## src/rtl/laser310_bank_ctrl_if.sv

```systemverilog
// Z80-side bus bundle for the Laser 310 bank controller: CPU strobes/address/data
// in, SRAM upper address and controls plus register readback out.
interface laser310_bank_ctrl_if #(
  parameter int unsigned BANK_BITS = 2
);
  logic [4:0]           Addr;
  logic [7:0]           IO_A;
  logic [7:0]           D;
  logic                 WR_N;
  logic                 RD_N;
  logic                 MREQ_N;
  logic                 IORQ_N;
  logic [BANK_BITS-1:0] RAM_AHI;
  logic                 RAM_CS_N;
  logic                 RAM_OE_N;
  logic                 RAM_WE_N;
  logic [7:0]           DOUT;
  logic                 DOUT_EN;

  modport master (
    output Addr, IO_A, D, WR_N, RD_N, MREQ_N, IORQ_N,
    input  RAM_AHI, RAM_CS_N, RAM_OE_N, RAM_WE_N, DOUT, DOUT_EN
  );

  modport slave (
    input  Addr, IO_A, D, WR_N, RD_N, MREQ_N, IORQ_N,
    output RAM_AHI, RAM_CS_N, RAM_OE_N, RAM_WE_N, DOUT, DOUT_EN
  );
endinterface

```

## src/rtl/laser310_bank_ctrl.sv

```systemverilog
// SRAM decode for 0xB800-0xFFFF with an I/O-mapped bank register paging the
// 0xC000-0xFFFF window; memory-side outputs are combinational from the bus.
module laser310_bank_ctrl #(
  parameter int unsigned BANK_BITS    = 2,
  parameter logic [7:0]  BANK_PORT    = 8'h7F,
  parameter int unsigned DEFAULT_BANK = 3,
  parameter int unsigned FIXED_PAGE   = 2
) (
  input logic                 CLK,
  input logic                 RST,
  laser310_bank_ctrl_if.slave bus
);

  localparam logic [BANK_BITS-1:0] DEF_BANK = BANK_BITS'(DEFAULT_BANK);
  localparam logic [BANK_BITS-1:0] FIX_PAGE = BANK_BITS'(FIXED_PAGE);

  // Captured register fields travel as {en, wp, bank}
  localparam int unsigned FW = BANK_BITS + 2;

  logic                 ws;
  logic                 s1_q, s2_q, s3_q;
  logic                 s1_d, s2_d, s3_d;
  logic [FW-1:0]        d1_q, d2_q;
  logic [FW-1:0]        d1_d, d2_d;
  logic [BANK_BITS-1:0] bank_q, bank_d;
  logic                 en_q, en_d;
  logic                 wp_q, wp_d;
  logic                 wr_pulse;
  logic                 unused_d;

  logic                 port_hit;
  logic                 upper_win;
  logic                 acc_valid;
  logic                 prot_wr;
  logic                 cs_n;

  assign unused_d = ^bus.D;

  // ---------------------------------------------------------------------------
  // Bank register write path
  // ---------------------------------------------------------------------------
  assign port_hit = (bus.IO_A == BANK_PORT);
  assign ws       = ~bus.IORQ_N & ~bus.WR_N & port_hit;
  assign wr_pulse = s2_q & ~s3_q;

  always_comb begin
    s1_d   = ws;
    s2_d   = s1_q;
    s3_d   = s2_q;
    d1_d   = {bus.D[7], bus.D[6], bus.D[BANK_BITS-1:0]};
    d2_d   = d1_q;
    bank_d = bank_q;
    en_d   = en_q;
    wp_d   = wp_q;
    if (wr_pulse) begin
      en_d   = d2_q[FW-1];
      wp_d   = d2_q[FW-2];
      bank_d = d2_q[BANK_BITS-1:0];
    end
  end

  // Stages reset high so a strobe already active at reset release never
  // looks like a fresh rising edge.
  always_ff @(posedge CLK) begin
    if (RST) begin
      s1_q   <= 1'b1;
      s2_q   <= 1'b1;
      s3_q   <= 1'b1;
      d1_q   <= '0;
      d2_q   <= '0;
      bank_q <= DEF_BANK;
      en_q   <= 1'b0;
      wp_q   <= 1'b0;
    end else begin
      s1_q   <= s1_d;
      s2_q   <= s2_d;
      s3_q   <= s3_d;
      d1_q   <= d1_d;
      d2_q   <= d2_d;
      bank_q <= bank_d;
      en_q   <= en_d;
      wp_q   <= wp_d;
    end
  end

  // ---------------------------------------------------------------------------
  // SRAM decode
  // ---------------------------------------------------------------------------
  assign upper_win = (bus.Addr[4:3] == 2'b11);
  assign acc_valid = ~bus.MREQ_N & (bus.Addr >= 5'b10111) & (bus.RD_N ^ bus.WR_N);
  assign prot_wr   = acc_valid & ~bus.WR_N & upper_win & wp_q;
  assign cs_n      = ~(acc_valid & ~prot_wr);

  always_comb begin
    bus.RAM_CS_N = cs_n;
    bus.RAM_OE_N = cs_n | bus.RD_N;
    bus.RAM_WE_N = cs_n | bus.WR_N;
    if (upper_win) begin
      bus.RAM_AHI = en_q ? bank_q : DEF_BANK;
    end else begin
      bus.RAM_AHI = FIX_PAGE;
    end
  end

  // ---------------------------------------------------------------------------
  // Register readback
  // ---------------------------------------------------------------------------
  always_comb begin
    bus.DOUT                  = '0;
    bus.DOUT[7]               = en_q;
    bus.DOUT[6]               = wp_q;
    bus.DOUT[BANK_BITS-1:0]   = bank_q;
    bus.DOUT_EN               = ~bus.IORQ_N & ~bus.RD_N & port_hit;
  end

endmodule

```

## src/flat_wrapper.sv

```systemverilog
// flat-port wrapper written by rule: the top's interface ports become plain ports
module laser310_bank_ctrl_flat 
#(
  parameter int unsigned BANK_BITS    = 2,
  parameter logic [7:0]  BANK_PORT    = 8'h7F,
  parameter int unsigned DEFAULT_BANK = 3,
  parameter int unsigned FIXED_PAGE   = 2
)
  (CLK, RST, bus_Addr, bus_IO_A, bus_D, bus_WR_N, bus_RD_N, bus_MREQ_N, bus_IORQ_N, bus_RAM_AHI, bus_RAM_CS_N, bus_RAM_OE_N, bus_RAM_WE_N, bus_DOUT, bus_DOUT_EN);
  laser310_bank_ctrl_if #(.BANK_BITS(BANK_BITS)) bus_i ();
  input logic CLK;
  input logic RST;
  input wire logic [$bits(bus_i.Addr)-1:0] bus_Addr;
  input wire logic [$bits(bus_i.IO_A)-1:0] bus_IO_A;
  input wire logic [$bits(bus_i.D)-1:0] bus_D;
  input wire logic [$bits(bus_i.WR_N)-1:0] bus_WR_N;
  input wire logic [$bits(bus_i.RD_N)-1:0] bus_RD_N;
  input wire logic [$bits(bus_i.MREQ_N)-1:0] bus_MREQ_N;
  input wire logic [$bits(bus_i.IORQ_N)-1:0] bus_IORQ_N;
  output wire logic [$bits(bus_i.RAM_AHI)-1:0] bus_RAM_AHI;
  output wire logic [$bits(bus_i.RAM_CS_N)-1:0] bus_RAM_CS_N;
  output wire logic [$bits(bus_i.RAM_OE_N)-1:0] bus_RAM_OE_N;
  output wire logic [$bits(bus_i.RAM_WE_N)-1:0] bus_RAM_WE_N;
  output wire logic [$bits(bus_i.DOUT)-1:0] bus_DOUT;
  output wire logic [$bits(bus_i.DOUT_EN)-1:0] bus_DOUT_EN;
  assign bus_i.Addr = bus_Addr;
  assign bus_i.IO_A = bus_IO_A;
  assign bus_i.D = bus_D;
  assign bus_i.WR_N = bus_WR_N;
  assign bus_i.RD_N = bus_RD_N;
  assign bus_i.MREQ_N = bus_MREQ_N;
  assign bus_i.IORQ_N = bus_IORQ_N;
  assign bus_RAM_AHI = bus_i.RAM_AHI;
  assign bus_RAM_CS_N = bus_i.RAM_CS_N;
  assign bus_RAM_OE_N = bus_i.RAM_OE_N;
  assign bus_RAM_WE_N = bus_i.RAM_WE_N;
  assign bus_DOUT = bus_i.DOUT;
  assign bus_DOUT_EN = bus_i.DOUT_EN;
  laser310_bank_ctrl #(.BANK_BITS(BANK_BITS), .BANK_PORT(BANK_PORT), .DEFAULT_BANK(DEFAULT_BANK), .FIXED_PAGE(FIXED_PAGE)) u_core (.CLK(CLK), .RST(RST), .bus(bus_i));
endmodule
```

## config.mk

```make
export PLATFORM = asap7
export DESIGN_NAME = laser310_bank_ctrl_flat
export DESIGN_NICKNAME = d
export VERILOG_FILES = /design/src/rtl/laser310_bank_ctrl_if.sv /design/src/rtl/laser310_bank_ctrl.sv /design/src/flat_wrapper.sv
export SDC_FILE = /design/constraint.sdc
export NUM_CORES = 1
export LEC_CHECK = 0
export BUFFER_PORTS_ARGS = -buffer_cell BUFx3_ASAP7_75t_R
export CORE_UTILIZATION = 41
export CORNER = WC
export DETAILED_ROUTE_END_ITERATION = 10
export GPL_TIMING_DRIVEN = 0
export PLACE_DENSITY_LB_ADDON = 0.25
export SLEW_MARGIN = 40
export SYNTH_ARGS = -nofsm -noshare
export SYNTH_HDL_FRONTEND = slang
export SYNTH_SLANG_ARGS = --single-unit
```

## constraint.sdc

```tcl
# times in ps, capacitances in fF
create_clock -name CLK -period 280 [get_ports CLK]
set_input_delay 28 -clock CLK [delete_from_list [all_inputs] [get_ports CLK]]
set_output_delay 28 -clock CLK [all_outputs]
set_load 0.5 [all_outputs]
```

## asap7_excerpts/config.mk

```make
# Some lines of asap7/config.mk
# The design's config.mk overrides what is set with ?=.
export DONT_USE_CELLS          = *x1p*_ASAP7* *xp*_ASAP7*
export DONT_USE_CELLS          += SDF* ICG*
export IO_PLACER_H             ?= M4
export IO_PLACER_V             ?= M5
export PLACE_DENSITY ?= 0.60
export MIN_ROUTING_LAYER       ?= M2
export MIN_CLK_ROUTING_LAYER   ?= M4
export MAX_ROUTING_LAYER       ?= M7
```

## asap7_excerpts/tech.lef

```lef
# Some lines of asap7/lef/asap7_tech_1x_201209.lef
LAYER M2
  TYPE ROUTING ;
  DIRECTION HORIZONTAL ;
  WIDTH 0.018 ;
  PITCH 0.045 0.036 ;
END M2
LAYER M3
  TYPE ROUTING ;
  DIRECTION VERTICAL ;
  PITCH 0.036 ;
  WIDTH 0.018 ;
END M3
LAYER M4
  TYPE ROUTING ;
  DIRECTION HORIZONTAL ;
  PITCH 0.048 ;
  WIDTH 0.024 ;
END M4
LAYER M5
  TYPE ROUTING ;
  DIRECTION VERTICAL ;
  PITCH 0.048 ;
  WIDTH 0.024 ;
END M5
LAYER M6
  TYPE ROUTING ;
  DIRECTION HORIZONTAL ;
  PITCH 0.064 ;
  WIDTH 0.032 ;
END M6
LAYER M7
  TYPE ROUTING ;
  DIRECTION VERTICAL ;
  PITCH 0.064 ;
  WIDTH 0.032 ;
  TYPE ROUTING ;
  DIRECTION VERTICAL ;
END M7
# Some lines of asap7/lef/asap7sc7p5t_28_R_1x_220121a.lef
SITE asap7sc7p5t
  CLASS CORE ;
  SIZE 0.054 BY 0.270 ;
END asap7sc7p5t
```

## asap7_excerpts/setRC.tcl

```tcl
# Some lines of asap7/setRC.tcl
# kohm/um and fF/um, for estimates until the routed wires are extracted.
set_layer_rc -layer M2 -resistance 4.62311E-02 -capacitance 1.84542E-01
set_layer_rc -layer M3 -resistance 3.63251E-02 -capacitance 1.53955E-01
set_layer_rc -layer M4 -resistance 2.03083E-02 -capacitance 1.89434E-01
set_layer_rc -layer M5 -resistance 1.93005E-02 -capacitance 1.71593E-01
set_layer_rc -layer M6 -resistance 1.18619E-02 -capacitance 1.76146E-01
set_layer_rc -layer M7 -resistance 1.25311E-02 -capacitance 1.47030E-01
set_wire_rc -signal -resistance 3.23151E-02 -capacitance 1.73323E-01
set_wire_rc -clock -resistance 5.13971E-02 -capacitance 1.44549E-01
```

## asap7_excerpts/cells.lib

```liberty
/* Parts of the Liberty data used for synthesis and timing (excerpt, values as in the source). It
   holds, for a selection of cell families, the type with the most instances after synthesis of the
   first run. Some cells of the worst setup path after synthesis of the first run are included. Some
   of that path's arcs have their delay table, with only the index points near the path's slews and
   loads. Where several tables fit an arc's edges, the slowest sets its delay; tables that set no
   delay on this path are left out. Further tables are examples, with their first few index points
   only. All files have the units and conditions of the first. Other cells, attributes and tables
   are omitted. */
/* asap7/lib/NLDM/asap7sc7p5t_AO_RVT_SS_nldm_211120.lib.gz */
library (asap7sc7p5t_AO_RVT_SS_nldm_211120) {
  delay_model : table_lookup;
  capacitive_load_unit (1,ff);
  leakage_power_unit : "1pW";
  time_unit : "1ps";
  voltage_unit : "1V";
  nom_temperature : 100;
  nom_voltage : 0.63;
  operating_conditions (PVT_0P63V_100C) {
    process : 1;
    temperature : 100;
    voltage : 0.63;
  }
  lu_table_template (delay_template_7x7_x1) {
    variable_1 : input_net_transition;
    variable_2 : total_output_net_capacitance;
  }
  cell (AO21x1_ASAP7_75t_R) {
    area : 0.08748;
    leakage_power () {
      value : 1595.57;
    }
    pin (Y) {
      direction : output;
      function : "(A1 * A2) + (B)";
      timing () {
        related_pin : "A1";
        timing_sense : positive_unate;
        timing_type : combinational;
        cell_rise (delay_template_7x7_x1) {
          index_1 ("40, 80");
          index_2 ("0.72, 1.44, 2.88");
          values ( \
            "32.5675, 37.8214, 47.4855", \
            "39.0299, 44.3527, 54.1674" \
          );
        }
      }
    }
    pin (A1) {
      direction : input;
      capacitance : 0.514506;
      rise_capacitance : 0.514506;
      fall_capacitance : 0.50706;
    }
    pin (A2) {
      direction : input;
      capacitance : 0.528252;
      rise_capacitance : 0.528014;
      fall_capacitance : 0.528252;
    }
    pin (B) {
      direction : input;
      capacitance : 0.529141;
      rise_capacitance : 0.525341;
      fall_capacitance : 0.529141;
    }
  }
}
/* asap7/lib/NLDM/asap7sc7p5t_INVBUF_RVT_SS_nldm_220122.lib.gz */
library (asap7sc7p5t_INVBUF_RVT_SS_nldm_211120) {
  lu_table_template (delay_template_7x7_x1) {
    variable_1 : input_net_transition;
    variable_2 : total_output_net_capacitance;
  }
  cell (BUFx6f_ASAP7_75t_R) {
    area : 0.1458;
    pin (Y) {
      direction : output;
      function : "A";
      timing () {
        related_pin : "A";
        timing_sense : positive_unate;
        timing_type : combinational;
        cell_rise (delay_template_7x7_x1) {
          index_1 ("20, 40");
          index_2 ("2.88, 5.76, 11.52");
          values ( \
            "26.0903, 29.8465, 36.5101", \
            "32.6793, 36.4116, 43.1712" \
          );
        }
      }
    }
    pin (A) {
      direction : input;
      capacitance : 1.11924;
      rise_capacitance : 1.11924;
      fall_capacitance : 1.11802;
    }
  }
  cell (INVx1_ASAP7_75t_R) {
    area : 0.04374;
    leakage_power () {
      value : 707.158;
    }
    pin (Y) {
      direction : output;
      function : "!A";
      timing () {
        related_pin : "A";
        timing_sense : negative_unate;
        timing_type : combinational;
        cell_rise (delay_template_7x7_x1) {
          index_1 ("20, 40, 80");
          index_2 ("1.44, 2.88, 5.76, 11.52");
          values ( \
            "20.0288, 29.3156, 47.7034, 84.4857", \
            "26.8262, 36.9058, 55.3468, 92.0173", \
            "36.0015, 49.924, 70.5385, 107.323" \
          );
        }
      }
    }
    pin (A) {
      direction : input;
      capacitance : 0.578766;
      rise_capacitance : 0.578766;
      fall_capacitance : 0.578112;
    }
  }
}
/* asap7/lib/NLDM/asap7sc7p5t_OA_RVT_SS_nldm_211120.lib.gz */
library (asap7sc7p5t_OA_RVT_SS_nldm_211120) {
  lu_table_template (delay_template_7x7_x1) {
    variable_1 : input_net_transition;
    variable_2 : total_output_net_capacitance;
  }
  cell (OA211x2_ASAP7_75t_R) {
    area : 0.11664;
    pin (Y) {
      direction : output;
      function : "(A1 * B * C) + (A2 * B * C)";
      timing () {
        related_pin : "B";
        timing_sense : positive_unate;
        timing_type : combinational;
        when : "(A1 * !A2 * C)";
        cell_rise (delay_template_7x7_x1) {
          index_1 ("5, 10, 20");
          index_2 ("1.44, 2.88");
          values ( \
            "38.8606, 45.3558", \
            "40.259, 46.7814", \
            "42.9015, 49.4173" \
          );
        }
      }
    }
    pin (A1) {
      direction : input;
      capacitance : 0.452518;
      rise_capacitance : 0.450054;
      fall_capacitance : 0.452518;
    }
    pin (A2) {
      direction : input;
      capacitance : 0.481403;
      rise_capacitance : 0.481403;
      fall_capacitance : 0.480953;
    }
    pin (B) {
      direction : input;
      capacitance : 0.364942;
      rise_capacitance : 0.364942;
      fall_capacitance : 0.359935;
    }
    pin (C) {
      direction : input;
      capacitance : 0.375156;
      rise_capacitance : 0.375156;
      fall_capacitance : 0.368269;
    }
  }
}
/* asap7/lib/NLDM/asap7sc7p5t_SEQ_RVT_SS_nldm_220123.lib */
library (asap7sc7p5t_SEQ_RVT_SS_nldm_220123) {
  power_lut_template (passive_power_template_7x1) {
    variable_1 : input_transition_time;
  }
  cell (DFFHQNx1_ASAP7_75t_R) {
    area : 0.2916;
    leakage_power () {
      value : 3148.24;
    }
    pin (QN) {
      direction : output;
      function : "IQN";
    }
    pin (CLK) {
      direction : input;
      capacitance : 0.446638;
      rise_capacitance : 0.446567;
      fall_capacitance : 0.446638;
      internal_power () {
        when : "(!D * !QN)";
        fall_power (passive_power_template_7x1) {
          index_1 ("5, 10, 20");
          values ( \
            "0.451302, 0.449199, 0.445102" \
          );
        }
      }
    }
    pin (D) {
      direction : input;
      capacitance : 0.524726;
      rise_capacitance : 0.524726;
      fall_capacitance : 0.518657;
    }
    ff (IQN,IQNN) {
      clocked_on : "CLK";
      next_state : "!D";
    }
  }
}
```

**The excerpt's cells in the synthesized netlist of the first run**

Instances and area:

| cell | number | total area (um^2) |
|---|---|---|
| DFFHQNx1 | 15 | 4.374 |
| INVx1 | 14 | 0.612 |
| AO21x1 | 7 | 0.612 |
| OA211x2 | 4 | 0.467 |
| BUFx6f | 1 | 0.146 |
| types not in the excerpt (14) | 36 | 3.280 |
| all cells | 77 | 9.492 |

**Slew, load and delay along the worst setup path after synthesis of the first run**

No wires, ideal clock.

- Kind: register to register
- Launch clock arrival: 0.0 ps

Arcs:

| cell | arc | edge in and out | input slew (ps) | load (fF) | arc delay (ps) |
|---|---|---|---|---|---|
| DFFHQNx1 | CLK to QN | rise to fall | 0.0 | 2.49 | 85.0 |
| INVx1 | A to Y | fall to rise | 51.0 | 2.98 | 41.2 |
| AO21x1 | A1 to Y | rise to rise | 53.4 | 0.36 | 32.1 |
| OA211x2 | B to Y | rise to rise | 14.4 | 1.12 | 40.0 |
| BUFx6f | A to Y | rise to rise | 20.4 | 0.52 | 23.2 |

- Data arrival time: 221.4 ps
- Data required time: 253.2 ps
- Path slack: 31.8 ps

==> impl_metrics.yaml, run 1 <==
routing:
  drtIter0Drc: 7
  drtPass1Iterations: 2
  viasPerCell: 4.61
  drtAntennaViolNets: 0
  num_vias: 714
  wl_per_cell_um: 1.07
  route.detailed.drc: 0
  wirelength_um: 166
sta:
  rsz0062_at_grt: "true"
  hold_violations: 0
  setup_viol: 2
  fmax_ghz: 3.54
  finalCriticalPeriod_ps: 283
  fin_ws_ps: -2.72
  min_period_over_period: 1.01
  clock_skew_ps: 4.52
  final-max-slew-violation-count: 0
  fin_hold_ws_ps: 6.43
  slew_headroom: 0.766
  tightest_slew_ps: 74.7
floorplan:
  start_util: 0.435
  die-area_sq_um: 46.4
  core_sq_um: 21.8
  fp.dieW_um: 6.81
  io_pins: 41
  die_y_um: 6.81
  fp-row-count: 17
run_status:
  violations: "setup timing"
  status: "finished, violations left"
run:
  drv_cap: 0
clock_tree:
  cts-htree-levels: 1
  numCtsBuffers: 3
  cts_root_buffer: "BUFx2"
  cts_sinks: 15
  ctsResizeCount: 0
  clk_latency_ps: 61
  cts_buffer_depth: 2
  cts_tree: "built"
  clkSlewWorstSetupHoldPaths_ps: 40
critical_path:
  critPathLaunch: "u_core.wp_q$_SDFFE_PP0P_"
  rrSetupSlack_ps: 23
  crit_arrival_ps: 255
  worstPathMaxFanout: 2
  endpoint_kind: "primary output"
  required_ps: 252
  startpoint_type: "flip-flop"
  critPathKind: "flip-flop to primary output"
  rr_startpoint: "u_core.s2_q$_SDFF_PP1_"
synth:
  synthesis.area_sq_um: 9.49
  synth_xor_area_frac: 0
  synthMostInstantiatedCell: "DFFHQNx1"
  synthCells: 77
  synth.largest_area_cell: "DFFHQNx1"
  synth_commonest_cells: "DFFHQNx1 (15), INVx1 (14), AO21x1 (7), BUFx2 (6), NAND2x1 (6)"
  synth_comb_area_leader: "simple AND/OR/NAND/NOR gates"
  synth_cell_types: 19
  synthSimpleGateAreaFrac: 0.237
  synth_area_leaders: "DFFHQNx1 (46%), AO21x1 (6.5%), INVx1 (6.5%)"
  synth_top_area_share: 0.461
  synthArstFlopShare: 0
  yosys_warnings: 1
  synthAdderAreaFrac: 0
  synth_area_per_cell_sq_um: 0.123
  ys_ff_latch: 15
  ys_seq_area_frac: 0.461
  ys.flop_type: "DFFHQNx1"
  synth_compound_area_frac: 0.138
final_layout:
  areaGrowthSynthToFinish_pct: 48.1
  diodes: 0
  final_nets: 149
  drive_gt1_frac: 0.512
  stdcell_count: 155
power_and_ir_drop:
  internal_power_mw: 0.0742
  ir_worst_vdd_uv: 2810
  p_leak_nw: 181
  power.switching_mw: 0.0221
  pwr-share-comb: 0.183
  pwr_density_cell_nw_per_um2: 6860
  switching_share: 0.229
  power_mw: 0.0964
  power.sequential.fraction: 0.548
  p_clk_frac: 0.269
global_route:
  grt_max_degree: 9
  grt_pass1_vias: 749
  track_usage: 0.0482
  gr-total-overflow: 0
  grt_pass1_wl_um: 277
placed_design:
  dp.final_hpwl_um: 141
  port_buffers: 31
  place_inst: 145
  place_congestion: 0.458
hold_path:
  min_path_type: "primary input to flip-flop"
  min_from: "RST"
area by class of cell:
class	count	area [sq um]
repair buffers	37	3.15
plain buffers	9	0.787
inverters	16	0.729
multi-input cells	36	3.56
clock buffers	4	0.292
tie cells	4	0.175
fillers	144	7.76
flip-flops and latches	15	4.37
well taps	34	0.991
registers in the layout (all words and copies together), names as in the netlist:
register,flops
u_core.d2_q,4
u_core.s2_q,1
u_core.d1_q,4
u_core.s3_q,1
u_core.en_q,1
u_core.bank_q,2
u_core.s1_q,1
u_core.wp_q,1
cells by family after synthesis:
family          Yosys count
other cells               1
compound gates           13
flops                    15
simple gates             23
buf+inv                  25
worst max-delay path: stages (launching register included):
cell	delay, ps
DFFHQNx1	86
OA211x2	58
OAI21x1	22
BUFx3	27
power by group through the flow:
stage,sequential (mW),clock [mW],combinational [mW]
after detailed placement,0.0548,0,0.0166
after global placement,0.0548,0,0.0163
after global routing,0.0530,0.0280,0.0186
after floorplan,0.0547,0,0.00888
after CTS,0.0529,0.0264,0.0177
final,0.0529,0.0259,0.0177
worst paths after layout:
check                           depth (start not counted)                        end
worst min-delay path                                    3  u_core.d2_q[2]$_SDFF_PP0_
worst min register to register                          1     u_core.s2_q$_SDFF_PP1_
worst max register to register                          4   u_core.wp_q$_SDFFE_PP0P_
worst max-delay path                                    3               bus_RAM_CS_N
timing repair:
item / CTS / global route
endpoints found under the setup margin: 2 / 3
gates cloned: 0 / 0
pin swaps: 1 / 0
endpoints found under the hold margin: 11 / 0
setup buffers: 1 / 0
hold buffers: 5 / 0
stage by stage:
step / utilization / setup TNS, ps / area (sq um) / setup WS, ps
5_1_grt: 0.644 / -32.9 / 14.1 / -12.3
4_1_cts: 0.644 / -4.95 / 14.1 / -2.64
3_5_place_dp: 0.611 / 0 / 13.3 / 19.8
2_1_floorplan: - / 0 / 9.62 / 31.8
6_report: 0.644 / -4.76 / 14.1 / -2.72
3_3_place_gp: 0.611 / 0 / 13.3 / 23.1
per-layer routing:
layer  routed length, um  up-vias  track usage
M1                     -      317            -
M2                    53      331       0.0779
M3                    79       46        0.107
M4                    21       20       0.0276
M5                    12        0       0.0224
M6                     0        0            0
M7                     0        -            0
cells in the final DEF (no fill, tap or decap), types with 2 or more instances in the layout:
master    netlist  layout
BUFx3           1      32
AND4x1          2       2
OA211x2         4       4
DFFHQNx1       15      15
TIELOx1         1       4
AO21x1          7       7
AND2x2          5       5
AND3x1          2       2
INVx1          14      14
OR3x1           3       3
INVx2           2       2
BUFx2           6      16
NOR2x1          4       4
NAND2x1         6       6
Note: power is estimated with default switching activity, not from simulation.
==> inputs of run 2 (changes only) <==
--- a/config.mk
+++ b/config.mk
@@ -6,7 +6,9 @@
 export NUM_CORES = 1
 export LEC_CHECK = 0
 export BUFFER_PORTS_ARGS = -buffer_cell BUFx3_ASAP7_75t_R
-export CORE_UTILIZATION = 41
+export CELL_PAD_IN_SITES_DETAIL_PLACEMENT = 1
+export CELL_PAD_IN_SITES_GLOBAL_PLACEMENT = 1
+export CORE_UTILIZATION = 32
 export CORNER = WC
 export DETAILED_ROUTE_END_ITERATION = 10
 export GPL_TIMING_DRIVEN = 0
==> run 2 against run 1 <==
  * The run now ends clean
  * Core utilization decreased by 13 points
  * Hold slack gained 1.8 ps
  * Via count rose by 1.3%
  * Critical path depth did not move
  * Worst setup slack improved by 4.0 ps
==> impl_metrics.yaml, run 2 (synthesis results as in run 1) <==
power_and_ir_drop:
  ir_worst_vdd_uv: 2700
  p_leak_nw: 183
  power_mw: 0.0963
  pwr_density_cell_nw_per_um2: 6780
final_layout:
  fillers: 214
  seqCellArea_sq_um: 4.37
  final_cell_mix: "BUFx3 (33), BUFx2 (15), DFFHQNx1 (15)"
  diodes: 0
  multiInputGateArea_sq_um: 3.56
  drive_gt1_frac: 0.521
  final_common_cell: "BUFx3"
  stdcell_count: 159
  areaGrowthSynthToFinish_pct: 49.6
  largest_registers: "u_core.d1_q: 4 flops, u_core.d2_q: 4 flops, u_core.bank_q: 2 flops"
  final_nets: 149
clock_tree:
  cts_root_buffer: "BUFx2"
  clk_latency_ps: 61
  cts_tree: "built"
  numCtsBuffers: 3
  cts-htree-levels: 1
  cts_buffer_depth: 2
  clkSlewWorstSetupHoldPaths_ps: 38
  cts_sinks: 15
sta:
  finalCriticalPeriod_ps: 279
  min_period_over_period: 0.995
  slew_headroom: 0.753
  setup_viol: 0
  clock_skew_ps: 4.20
  rsz0062_at_grt: "true"
  tightest_slew_ps: 78.9
  final-max-slew-violation-count: 0
  hold_violations: 0
  tns_ps: 0
  fmax_ghz: 3.59
  fin_hold_ws_ps: 8.24
routing:
  drtIter0Drc: 2
  drt-m2-wl_um: 71
  wirelength_um: 175
  num_vias: 723
  wl_m4_um: 15
  top_layer_used: "M5"
  drtPass1Iterations: 2
  drtAntennaViolNets: 0
  route.detailed.drc: 0
  dr_wl_m3_um: 74
  wl_per_cell_um: 1.10
  viasPerCell: 4.55
critical_path:
  startpoint_type: "flip-flop"
  endpoint_kind: "primary output"
  worstPathMaxFanout: 2
  critPathKind: "flip-flop to primary output"
  path_cells: "OA211x2 > OAI21x1 > BUFx3"
  crit_arrival_ps: 251
  crit_path_top_delay_cell: "DFFHQNx1"
  slowest_delay_ps: 85
  required_ps: 252
global_route:
  track_usage: 0.0419
  gr-total-overflow: 0
  grt_max_degree: 9
  grt_pass1_wl_um: 308
  grt_pass1_vias: 787
floorplan:
  fp.dieW_um: 7.45
  core_sq_um: 27.7
  die_y_um: 7.45
  start_util: 0.343
  die-area_sq_um: 55.4
  fp-row-count: 19
  io_pins: 41
placed_design:
  port_buffers: 31
  dp.final_hpwl_um: 155
  place_inst: 149
  place_congestion: 0.458
hold_path:
  min_path_type: "primary input to flip-flop"
run:
  drv_cap: 0
run_status:
  status: "complete, no violations"
## run 2: cell count changes in the layout (fill, tap and decap cells not counted)
cell | before | now
INVx2 | 2 | 3
BUFx3 | 32 | 33
INVx1 | 14 | 13
BUFx2 | 16 | 15
## run 2: per-layer routing
metal,vias up,GRT usage
M1,317,-
M2,343,0.0818
M3,44,0.0824
M4,19,0.0210
M5,0,0.0200
M6,0,0
M7,-,0
## run 2: where the power goes
part | internal, mW | switching, mW
clock | 0.0113 | 0.0143
combinational | 0.0113 | 0.00631
sequential | 0.0517 | 0.00123
## run 2: layout make-up
cell class | instances | area share
timing repair buffer | 37 | 0.223
inverter | 16 | 0.0524
tie | 4 | 0.0123
sequential | 15 | 0.308
tap | 38 | 0.0780
clock buffer | 4 | 0.0205
multi-input combinational | 36 | 0.251
buffer | 9 | 0.0554
## run 2: final timing paths
check	start	endpoint	slack (ps)	cells after the start
max	u_core.wp_q$_SDFFE_PP0P_	bus_RAM_CS_N	1	3
min reg2reg	u_core.s1_q$_SDFF_PP1_	u_core.s2_q$_SDFF_PP1_	69	1
max reg2reg	u_core.s2_q$_SDFF_PP1_	u_core.en_q$_SDFFE_PP0P_	19	4
min	RST	u_core.d2_q[2]$_SDFF_PP0_	8	3
## run 2: metrics by stage
step,setup slack (ps),cell area (sq um),util
2_1_floorplan,31.8,9.62,-
3_3_place_gp,19.8,13.4,0.485
3_5_place_dp,17.0,13.4,0.485
4_1_cts,-1.82,14.2,0.512
5_1_grt,-11.1,14.2,0.513
6_report,1.32,14.2,0.513
## run 2: timing repair
item,4_1_cts,5_1_grt
resized for setup,0,1
cloned,0,0
hold endpoints to repair,10,0
setup buffers,1,0
hold buffers,5,0
setup endpoints to repair,2,3
## run 2: worst max-delay path: cells and delay by family, from the launching register on
| family | cells | cell delay, ps |
|---|---|---|
| compound gates | 2 | 78 |
| buf+inv | 1 | 26 |
| flops | 1 | 85 |
==> inputs of run 3 (changes only) <==
--- a/config.mk
+++ b/config.mk
@@ -11,8 +11,9 @@
 export CORE_UTILIZATION = 32
 export CORNER = WC
 export DETAILED_ROUTE_END_ITERATION = 10
-export GPL_TIMING_DRIVEN = 0
+export GPL_TIMING_DRIVEN = 1
 export PLACE_DENSITY_LB_ADDON = 0.25
+export SETUP_SLACK_MARGIN = 40.0
 export SLEW_MARGIN = 40
 export SYNTH_ARGS = -nofsm -noshare
 export SYNTH_HDL_FRONTEND = slang
==> run 3 against run 2 <==
  * Via count decreased by 0.97%
  * Combinational power is essentially flat
  * Non-clock buffer count fell by 2
  * Routed wire length is 6.3% higher
  * Critical endpoint unchanged
  * Clock power about the same
==> impl_metrics.yaml, run 3 (synthesis results as in run 1) <==
run_status:
  status: "complete, no violations"
power_and_ir_drop:
  pwr-share-comb: 0.183
  pwr_density_cell_nw_per_um2: 6780
  p_clk_frac: 0.268
  internal_power_mw: 0.0744
  switching_share: 0.228
  p_leak_nw: 178
  power.switching_mw: 0.0221
  power.sequential.fraction: 0.549
  ir_worst_vdd_uv: 2410
  power_mw: 0.0966
final_layout:
  final_nets: 147
  largest_registers: "u_core.d1_q: 4 flops, u_core.d2_q: 4 flops, u_core.bank_q: 2 flops"
  drive_gt1_frac: 0.529
  final_common_cell: "BUFx3"
  diodes: 0
  final_cell_mix: "BUFx3 (31), DFFHQNx1 (15), BUFx2 (14)"
  areaGrowthSynthToFinish_pct: 50.1
hold_path:
  min_path_type: "primary input to flip-flop"
  hold_path_depth: 3
floorplan:
  start_util: 0.343
  core_sq_um: 27.7
  io_pins: 41
  fp-row-count: 19
  die_y_um: 7.45
  fp.dieW_um: 7.45
  die-area_sq_um: 55.4
clock_tree:
  cts_root_buffer: "BUFx2"
  cts_tree: "built"
  numCtsBuffers: 3
  cts_sinks: 15
  cts_buffer_depth: 2
  clkSlewWorstSetupHoldPaths_ps: 39
  cts-htree-levels: 1
  clk_latency_ps: 62
sta:
  min_period_over_period: 0.999
  finalCriticalPeriod_ps: 280
  final-max-slew-violation-count: 0
  setup_viol: 0
  tightest_slew_ps: 76.2
  fmax_ghz: 3.58
  clock_skew_ps: 4.42
  slew_headroom: 0.762
  hold_violations: 0
  tns_ps: 0
  rsz0062_at_grt: "true"
critical_path:
  slowest_delay_ps: 86
  worstPathMaxFanout: 2
  startpoint_type: "flip-flop"
  crit_path_top_delay_cell: "DFFHQNx1"
  required_ps: 252
  endpoint_kind: "primary output"
  critPathKind: "flip-flop to primary output"
  crit_family: "flip-flops"
  r2r_cells: 5
  crit_arrival_ps: 252
  crit_cells: 3
  path_cells: "OA211x2 > OAI21x1 > BUFx3"
  path_buf_inv: 1
placed_design:
  dp.final_hpwl_um: 155
  port_buffers: 32
  place_congestion: 0.458
global_route:
  grt_max_degree: 9
  grt_pass1_wl_um: 321
  gr-total-overflow: 0
  grt_pass1_vias: 796
  track_usage: 0.0459
routing:
  num_vias: 716
  drtIter0Drc: 4
  wirelength_um: 186
  wl_per_cell_um: 1.18
  drtAntennaViolNets: 0
  viasPerCell: 4.56
  route.detailed.drc: 0
  drtPass1Iterations: 2
run:
  drv_cap: 0
[run 3: cell types whose count changed in the layout (fill, tap and decap cells not counted)]
cell | before | now
BUFx12f | 0 | 1
INVx1 | 13 | 11
INVx2 | 3 | 5
BUFx3 | 33 | 31
BUFx2 | 15 | 14
[run 3: final timing paths]
path / from / to / slack [ps]
hold reg to reg: u_core.s1_q$_SDFF_PP1_ / u_core.s2_q$_SDFF_PP1_ / 68
setup / recovery: u_core.wp_q$_SDFFE_PP0P_ / bus_RAM_CS_N / 0.3
setup reg to reg: u_core.wp_q$_SDFFE_PP0P_ / u_core.wp_q$_SDFFE_PP0P_ / 48
hold / removal: RST / u_core.d2_q[3]$_SDFF_PP0_ / 10
[run 3: worst min-delay path, delay by kind of cell]
kind	cells	cell delay [ps]
buffers and inverters	2	52
AND/OR/NAND/NOR	1	17
[run 3: power by group through the flow]
stage	Combinational, mW	Sequential, mW	Clock, mW
final	0.0177	0.0530	0.0259
after global routing	0.0188	0.0531	0.0283
after CTS	0.0167	0.0530	0.0269
after detailed placement	0.0150	0.0549	0
after global placement	0.0148	0.0548	0
after floorplan	0.00889	0.0547	0
[run 3: repair_timing]
action / CTS / global route
pin swaps: 2 / 2
hold buffers: 5 / 0
setup buffers: 5 / 2
hold endpoints to repair: 8 / 0
endpoints found under the setup margin: 6 / 9
resized for setup: 2 / 8
[run 3: area by class of cell]
class                           count  area (sq um)
Clock buffer                        4         0.292
Fill cell                         214          13.5
Inverter                           16         0.773
Multi-Input combinational cell     36          3.56
Sequential cell                    15          4.37
Tap cell                           38          1.11
Tie cell                            4         0.175
Timing Repair Buffer               44          3.97
[run 3: per-stage QoR]
step	hold slack, ps	setup slack, ps	cell area, sq um	std cells	utilization
floorplan	37.6	40.9	9.64	80	-
global placement	61.3	32.6	12.8	141	0.461
detailed placement	61.5	30.3	12.8	141	0.461
CTS	8.78	-0.931	13.8	155	0.498
global route	8.71	-11.1	14.2	157	0.514
finish	10.0	0.308	14.2	157	0.514
[run 3: metal layers]
layer | vias up | track usage | routed length (um)
M7 | - | 0 | 0
M6 | 0 | 0 | 0
M5 | 0 | 0.0340 | 15
M4 | 19 | 0.0232 | 18
M3 | 44 | 0.0907 | 82
M2 | 340 | 0.0783 | 69
M1 | 313 | - | -
